## src/rtl/cpu_pkg.sv

```systemverilog
// Shared CPU types and constants for the fetch/decode boundary.
package cpu_pkg;

  localparam int unsigned N = 32;

  localparam logic [N-1:0] NOP = 32'h0000_0000;

  typedef struct packed {
    logic [N-1:0] instr;
    logic [N-1:0] pcinc4;
  } ifid_entry_t;

endpackage

```

## src/rtl/ifid_stall_ctr.sv

```systemverilog
// Saturating 16-bit counter of decode-stall cycles.
module ifid_stall_ctr (
  input  logic        clk,
  input  logic        rst,
  input  logic        inc,
  output logic [15:0] cnt
);

  logic [15:0] cnt_q, cnt_d;

  always_comb begin
    cnt_d = cnt_q;
    if (inc && (cnt_q != 16'hFFFF)) cnt_d = cnt_q + 16'(1);
  end

  always_ff @(posedge clk) begin
    if (rst) cnt_q <= '0;
    else     cnt_q <= cnt_d;
  end

  assign cnt = cnt_q;

endmodule

```

## src/rtl/ifid_queue.sv

```systemverilog
// Fetch-to-decode instruction queue with flush; all outputs come from flops.
// Optional stall counter enabled by defining IFID_STALL_CNT_EN.
module ifid_queue
  import cpu_pkg::ifid_entry_t, cpu_pkg::NOP;
#(
  parameter int unsigned N     = 32,
  parameter int unsigned DEPTH = 2
) (
  input  logic         clk,
  input  logic         rst,
  input  logic         in_valid,
  output logic         in_ready,
  input  logic [N-1:0] in_instr,
  input  logic [N-1:0] in_pcinc4,
  input  logic         flush,
  output logic         out_valid,
  input  logic         out_ready,
  output logic [N-1:0] out_instr,
  output logic [N-1:0] out_pcinc4,
  output logic [15:0]  stall_cnt
);

  localparam int unsigned PTR_W = $clog2(DEPTH);
  localparam int unsigned CNT_W = $clog2(DEPTH + 1);

  ifid_entry_t storage_q [DEPTH];
  ifid_entry_t storage_d [DEPTH];
  ifid_entry_t head;

  logic [PTR_W-1:0] wr_ptr_q, wr_ptr_d, rd_ptr_q, rd_ptr_d;
  logic [CNT_W-1:0] count_q, count_d;
  logic             out_valid_q, out_valid_d;
  logic             in_ready_q, in_ready_d;
  logic [N-1:0]     out_instr_q, out_instr_d;
  logic [N-1:0]     out_pcinc4_q, out_pcinc4_d;
  logic             push, pop;

  assign push = in_valid & in_ready_q;
  assign pop  = out_valid_q & out_ready;

  // Next queue state; output flops are loaded from the post-update head.
  always_comb begin
    storage_d = storage_q;
    wr_ptr_d  = wr_ptr_q;
    rd_ptr_d  = rd_ptr_q;
    count_d   = count_q;
    if (flush) begin
      wr_ptr_d = '0;
      rd_ptr_d = '0;
      count_d  = '0;
    end else begin
      if (push) begin
        storage_d[wr_ptr_q].instr  = in_instr;
        storage_d[wr_ptr_q].pcinc4 = in_pcinc4;
        wr_ptr_d = wr_ptr_q + PTR_W'(1);
      end
      if (pop) rd_ptr_d = rd_ptr_q + PTR_W'(1);
      if (push && !pop)      count_d = count_q + CNT_W'(1);
      else if (pop && !push) count_d = count_q - CNT_W'(1);
    end
    head         = storage_d[rd_ptr_d];
    out_valid_d  = (count_d != '0);
    in_ready_d   = (count_d != CNT_W'(DEPTH));
    out_instr_d  = out_valid_d ? head.instr  : NOP;
    out_pcinc4_d = out_valid_d ? head.pcinc4 : '0;
  end

  always_ff @(posedge clk) begin
    if (rst) begin
      wr_ptr_q     <= '0;
      rd_ptr_q     <= '0;
      count_q      <= '0;
      out_valid_q  <= 1'b0;
      in_ready_q   <= 1'b1;
      out_instr_q  <= NOP;
      out_pcinc4_q <= '0;
    end else begin
      wr_ptr_q     <= wr_ptr_d;
      rd_ptr_q     <= rd_ptr_d;
      count_q      <= count_d;
      out_valid_q  <= out_valid_d;
      in_ready_q   <= in_ready_d;
      out_instr_q  <= out_instr_d;
      out_pcinc4_q <= out_pcinc4_d;
    end
  end

  // Payload storage is never cleared; stale entries are hidden by count.
  always_ff @(posedge clk) begin
    storage_q <= storage_d;
  end

  assign out_valid  = out_valid_q;
  assign in_ready   = in_ready_q;
  assign out_instr  = out_instr_q;
  assign out_pcinc4 = out_pcinc4_q;

`ifdef IFID_STALL_CNT_EN
  ifid_stall_ctr u_stall_ctr (
    .clk (clk),
    .rst (rst),
    .inc (out_valid_q & ~out_ready),
    .cnt (stall_cnt)
  );
`else
  assign stall_cnt = 16'h0;
`endif

endmodule

```

## config.mk

```make
export PLATFORM = ihp-sg13g2
export DESIGN_NAME = ifid_queue
export DESIGN_NICKNAME = d
export VERILOG_FILES = /design/src/rtl/cpu_pkg.sv /design/src/rtl/ifid_stall_ctr.sv /design/src/rtl/ifid_queue.sv
export SDC_FILE = /design/constraint.sdc
export NUM_CORES = 1
export LEC_CHECK = 0
export CAP_MARGIN = 30
export CORE_ASPECT_RATIO = 0.8
export CORE_MARGIN = 20
export CORE_UTILIZATION = 45
export CTS_CLUSTER_DIAMETER = 100
export DETAILED_ROUTE_END_ITERATION = 16
export DONT_BUFFER_PORTS = 1
export PLACE_DENSITY_LB_ADDON = 0.2
export SYNTH_ARGS = -nofsm -noshare
export SYNTH_HDL_FRONTEND = slang
export SYNTH_SLANG_ARGS = --single-unit
```

## constraint.sdc

```tcl
create_clock -name clk -period 1.38 [get_ports clk]
set_input_delay 0.138 -clock clk [delete_from_list [all_inputs] [get_ports clk]]
set_output_delay 0.138 -clock clk [all_outputs]
set_load 0.01 [all_outputs]
```

==> results of run 1 <==
## sequential cells by signal (all words and copies together) (netlist names)
name / cells
storage_q: 128
out_valid: 1
out_pcinc4: 32
in_ready: 1
out_instr: 32
count_q: 2
rd_ptr_q: 1
wr_ptr_q: 1
## final timing paths
kind	slack (ps)	end	cells after the start	startpoint
worst min register to register	340	storage_q[92]	3	storage_q[92]
worst max register to register	90	out_pcinc4[10]	6	out_valid
worst min-delay path	-30	out_pcinc4[14]	2	flush
worst max-delay path	90	out_pcinc4[10]	6	out_valid
## critical path, delay by kind of cell, from the launching register on
kind	cells	cell delay, ps
AOI/OAI and AO/OA	1	90
DFF	1	230
xor gates and xnor gates	1	140
and+or+nand+nor	2	350
buffers and inverters	2	310
## cell usage after synthesis
master | number | area, µm²
nand2_1 | 1 | 7.258
tielo | 1 | 7.258
inv_1 | 130 | 707.6
and3_1 | 65 | 825.6
buf_1 | 39 | 283.0
xor2_1 | 1 | 14.52
buf_16 | 6 | 272.2
xnor2_1 | 6 | 87.09
dfrbpq_1 | 198 | 9700
mux2_1 | 1 | 18.14
nand2b_1 | 1 | 9.072
buf_4 | 20 | 290.3
o21ai_1 | 2 | 18.14
a21oi_1 | 130 | 1179
a221oi_1 | 64 | 929.0
nor2_2 | 1 | 10.89
nor4_2 | 49 | 1067
and2_1 | 7 | 63.50
buf_8 | 4 | 94.35
a21o_1 | 65 | 825.6
nor2_1 | 2 | 14.52
nor2b_2 | 1 | 12.70
buf_2 | 50 | 453.6
nand3b_1 | 2 | 25.40
nand3_1 | 2 | 18.14
tiehi | 1 | 7.258
or2_1 | 65 | 589.7
nor4_1 | 79 | 860.0
## through the flow
stage / TNS [ps] / hold slack, ps
global placement: 0 / 264.3
detailed placement: 0 / 265.2
global route: -1.175 / 14.27
floorplan: 0 / 262.2
CTS: 0 / 3.493
finish: 0 / -26.17
## area by class of cell
class / instances / area share, %
Multi-Input combinational cell: 544 / 28.69
Clock buffer: 49 / 6.538
Tie cell: 214 / 6.751
Clock inverter: 6 / 0.1420
Timing Repair Buffer: 246 / 12.64
Sequential cell: 198 / 42.16
Inverter: 130 / 3.076
## power by group through the flow
stage | clock network, µW | logic (µW) | registers [µW]
floorplan | 0 | 1320 | 9130
global placement | 0 | 1620 | 9170
detailed placement | 0 | 1650 | 9190
CTS | 5310 | 1820 | 9120
global route | 5560 | 2080 | 9170
finish | 5210 | 1840 | 9110
## routing by layer
layer / vias to the layer above / share of wire, %
Metal1: 4250 / -
Metal4: 6 / 1.5
Metal2: 3630 / 52
Metal5: - / 0.046
Metal3: 139 / 47
## cells by family after synthesis
family	after synthesis	share of synthesized area, %
and+or+nand+nor	275	19.05
AOI/OAI and AO/OA	261	16.05
buffers and inverters	249	11.42
DFF	198	52.74
other	2	0.07893
muxes	1	0.09866
xor gates and xnor gates	7	0.5525
## what timing repair did
item / CTS / global route
endpoints found under the setup margin: 15 / 42
setup buffers: 0 / 1
hold endpoints to repair: 195 / 1
resized for setup: 2 / 9
hold buffers: 67 / 1
pin swaps: 0 / 1
==> results.toml, run 1 <==
[status]
status = "complete, but fails checks"
violations = "negative hold slack, max-fanout violations"

[synthesis]
syn-cell-area_mm2 = 0.01839
synth.distinct_cells = 28
ys_seq_area_share_pct = 52.74
ys_ff_latch = 198
synth_cells = 993
syn_avg_cell_area_um2 = 18.52
ys_warn_count = 1

[clock_network]
cts_tree = "done"
path_clk_slew_ps = 30
clockRootBuffer = "buf_8"
clk_path_buf_depth = 3
h-tree-depth = 5
insertion_delay_ps = 370
cts_buffers = 49
cts_sinks = 198

[sta]
drv_slew = 0
layout_setup_ws_ps = 87.85
relSlewSlack_pct = 88.45
tightest_slew_ps = 289.5
drv_fanout = 1
fmax_mhz = 773.9
min_period_ps = 1292
finClkSkew_ps = 4.746
min_period_over_period_pct = 93.63
hold_ws_ps = -26.17
report.final.setup_viol = 0
final_hold_viol_count = 10

[power]
clockPowerShare_pct = 32.2
pwr-share-comb_pct = 11.4
power.leakage_uw = 1.213
switching_share_pct = 18.33
p_int_uw = 13210
pwr_density_cell_mw_per_mm2 = 702.9
power.switching_uw = 2964
p_total_uw = 16170
vdd_drop_max_v = 0.01536
sequentialPowerShare_pct = 56.4

[worst_setup_path]
critical_path.max_fanout = 8
critical-path-slowest-cell = "dfrbpq_1"
path_cells = "nand2_1 > xnor2_1 > buf_4 > buf_1 > a221oi_1 > nor4_1"
cp-start-kind = "flip-flop"
worstPathArrival_ps = 1490
cp.required_ps = 1580
path_class = "reg2reg"
end_kind = "flip-flop"
max_stage_delay_ps = 230

[placement]
numPortBuffers = 0
place_inst = 1263
dpl-instance-area_mm2 = 0.02031
hpwl_um = 27690
gp_congestion = 0.5003
pre_cts_ws_ps = 3.022

[die]
dieWidth_um = 266.0
die-area_mm2 = 0.05874
core_mm2 = 0.04008
die_h_um = 220.8
rows = 47
n_tap_cell = 0
num_io_pins = 151
initial_core_util_pct = 45.89

[min_path]
hold_path_class = "in2reg"

[layout]
final_cells = 1387
nets = 1452
final_cell_area_mm2 = 0.02301
post-route-util_pct = 57.40
n_antenna_cell = 0
n_fill_cell = 2118
layout_common_cells = "dfrbpq_1, tiehi, inv_1, a21oi_1, buf_1"
area_growth_pct = 25.10
regArea_mm2 = 0.009700
drive_gt1_share_pct = 12.91
multi_input_area_mm2 = 0.006601

[detailed_routing]
wl_per_cell_um = 26.72
drt_iter0_markers = 386
via_per_inst = 5.786
ant_nets = 0
dr.pass1.iters = 4
post-route-drc-count = 0
dr_wl_metal3_um = 17340
wl_metal2_um = 19140
routed_wl_um = 37060
vias = 8025
wl_metal4_um = 567

[global_routing]
grt_pass1_vias = 8404
track_usage_pct = 8.365
grt_max_degree = 65
antenna_found_initial = 0
grt_first_pass_wirelength_um = 57160
metal4_usage_pct = 0
grt.metal2_usage_pct = 19.30
top_usage_layer = "Metal2"
grt-ovfl-total = 0
metal3_usage_pct = 14.58

[run]
maxCapViolCount = 0
(Power assumes the default switching activity.)
==> inputs of run 2 (changes only) <==
- CORE_UTILIZATION: 45 -> 49
==> run 2 against run 1 <==
Net effect: the flow still finishes with violations (negative hold slack, max-fanout violations); non-clock buffer count grew 5; setup slack lost 34 ps; clock power is essentially flat; sequential share of layout area shrank 0.090 points; die area shrank 6.8%; critical path depth grew 2; clock skew grew 1.1 ps; worst hold slack gained 4.6 ps; combinational power is essentially flat; via count is essentially flat; flip-flop and latch count is the same; largest cell class unchanged; largest power group unchanged.
==> results.toml, run 2 (synthesized netlist as in run 1, its figures left out) <==
[die]
n_tap_cell = 0
dieWidth_um = 256.6
core_mm2 = 0.03674
num_io_pins = 151
die_h_um = 213.3
rows = 45
initial_core_util_pct = 50.05
die-area_mm2 = 0.05473

[worst_setup_path]
end_kind = "flip-flop"
path_class = "reg2reg"
worst-path-buf-inv = 4
crit_family = "simple AND/OR/NAND/NOR gates"
r2r_start = "out_valid"
max_stage_delay_ps = 250
cpMostUsedCell = "buf_8"
path_cells = "and2_1 > xnor2_1 > buf_1 > buf_8 > buf_8 > buf_2 > nor4_1 > nor4_2"
cp.required_ps = 1630
critical-path-slowest-cell = "dfrbpq_1"
r2r_slack_ps = 50
critical_path.max_fanout = 8
cp-start-kind = "flip-flop"
worstPathArrival_ps = 1570
cp-startpoint = "out_valid"

[power]
pwr_density_cell_mw_per_mm2 = 701.6
vdd_drop_max_v = 0.01150
p_total_uw = 16180
power.leakage_uw = 1.004

[global_routing]
grt_max_degree = 69
grt-ovfl-total = 0
grt_pass1_vias = 8347
grt_first_pass_wirelength_um = 56400
track_usage_pct = 8.760
antenna_found_initial = 0

[sta]
hold_ws_ps = -21.58
drv_fanout = 1
final_hold_viol_count = 4
min_period_ps = 1326
drv_slew = 0
report.final.setup_viol = 0
layout_setup_ws_ps = 53.62
relSlewSlack_pct = 87.81
tightest_slew_ps = 305.8
min_period_over_period_pct = 96.11
finClkSkew_ps = 5.876
fmax_mhz = 753.9
rsz0062_at_grt = "yes"

[detailed_routing]
wl_metal2_um = 19330
wl_metal4_um = 723
dr_wl_metal3_um = 16300
dr.pass1.iters = 4
drt_iter0_markers = 369
ant_nets = 0
routed_wl_um = 36360
post-route-drc-count = 0
vias = 8030
wl_per_cell_um = 26.12
via_per_inst = 5.769

[layout]
n_fill_cell = 1831
n_antenna_cell = 0
nets = 1457
drive_gt1_share_pct = 12.93
area_growth_pct = 25.37
largest_register = "storage_q"
largest_reg_flops = 128
final_cell_area_mm2 = 0.02306
layout_common_cells = "dfrbpq_1, tiehi, inv_1, a21oi_1, buf_1"

[clock_network]
clockRootBuffer = "buf_8"
clk_path_buf_depth = 3
h-tree-depth = 5
cts_sinks = 198
cts_tree = "done"
insertion_delay_ps = 370
cts_buffers = 49
path_clk_slew_ps = 30

[status]
status = "complete, but fails checks"
violations = "negative hold slack, max-fanout violations"

[min_path]
hold_start = "flush"
hold_path_class = "in2reg"

[placement]
numPortBuffers = 0
pre_cts_ws_ps = -56.60
gp_congestion = 0.5036
hpwl_um = 27070
dpl-instance-area_mm2 = 0.02026

[run]
maxCapViolCount = 0
==> run 2: cell type report <==
class | count | area, µm² | share of cell area [%]
clock inverter | 6 | 32.66 | 0.1417
inverter | 130 | 707.6 | 3.069
multi-input combinational | 544 | 6643 | 28.81
timing repair buffer | 251 | 2916 | 12.65
clock buffer | 49 | 1504 | 6.524
sequential | 198 | 9700 | 42.07
tie | 214 | 1553 | 6.736
==> run 2: through the flow <==
step	setup TNS (ps)	cells	utilization (%)
2_1_floorplan	0	1205	-
3_3_place_gp	0	1264	55.12
4_1_cts	0	1387	62.28
6_report	0	1392	62.75
3_5_place_dp	-58.58	1265	55.14
5_1_grt	-61.82	1392	62.75
==> run 2: report_power, final <==
| part | switching, µW | internal [µW] |
|---|---|---|
| sequential | 175 | 8940 |
| combinational | 1030 | 825 |
| clock | 1760 | 3450 |
==> run 2: final timing paths <==
kind              cells after the start        endpoint
setup / recovery                      8   out_instr[16]
hold / removal                        2  out_pcinc4[16]
setup reg to reg                      8   out_instr[16]
hold reg to reg                       3   storage_q[67]
==> run 2: layer usage <==
layer,vias up,global-route usage (%),part of all wire [%]
Metal4,0,0.1125,2.0
Metal3,145,14.39,45
Metal5,-,0,0
Metal1,4257,-,-
Metal2,3628,21.28,53
==> run 2: timing repair <==
action | CTS | global route
pin swaps | 1 | 2
setup endpoints to repair | 3 | 37
hold buffers | 66 | 0
gates resized for setup | 1 | 21
endpoints found under the hold margin | 186 | 0
setup buffers | 1 | 5
==> run 2: worst register-to-register path, stage by stage (launching register included) <==
cell	delay (ps)
dfrbpq_1	250
and2_1	170
xnor2_1	120
buf_1	100
buf_8	100
buf_8	90
buf_2	110
nor4_1	200
nor4_2	70
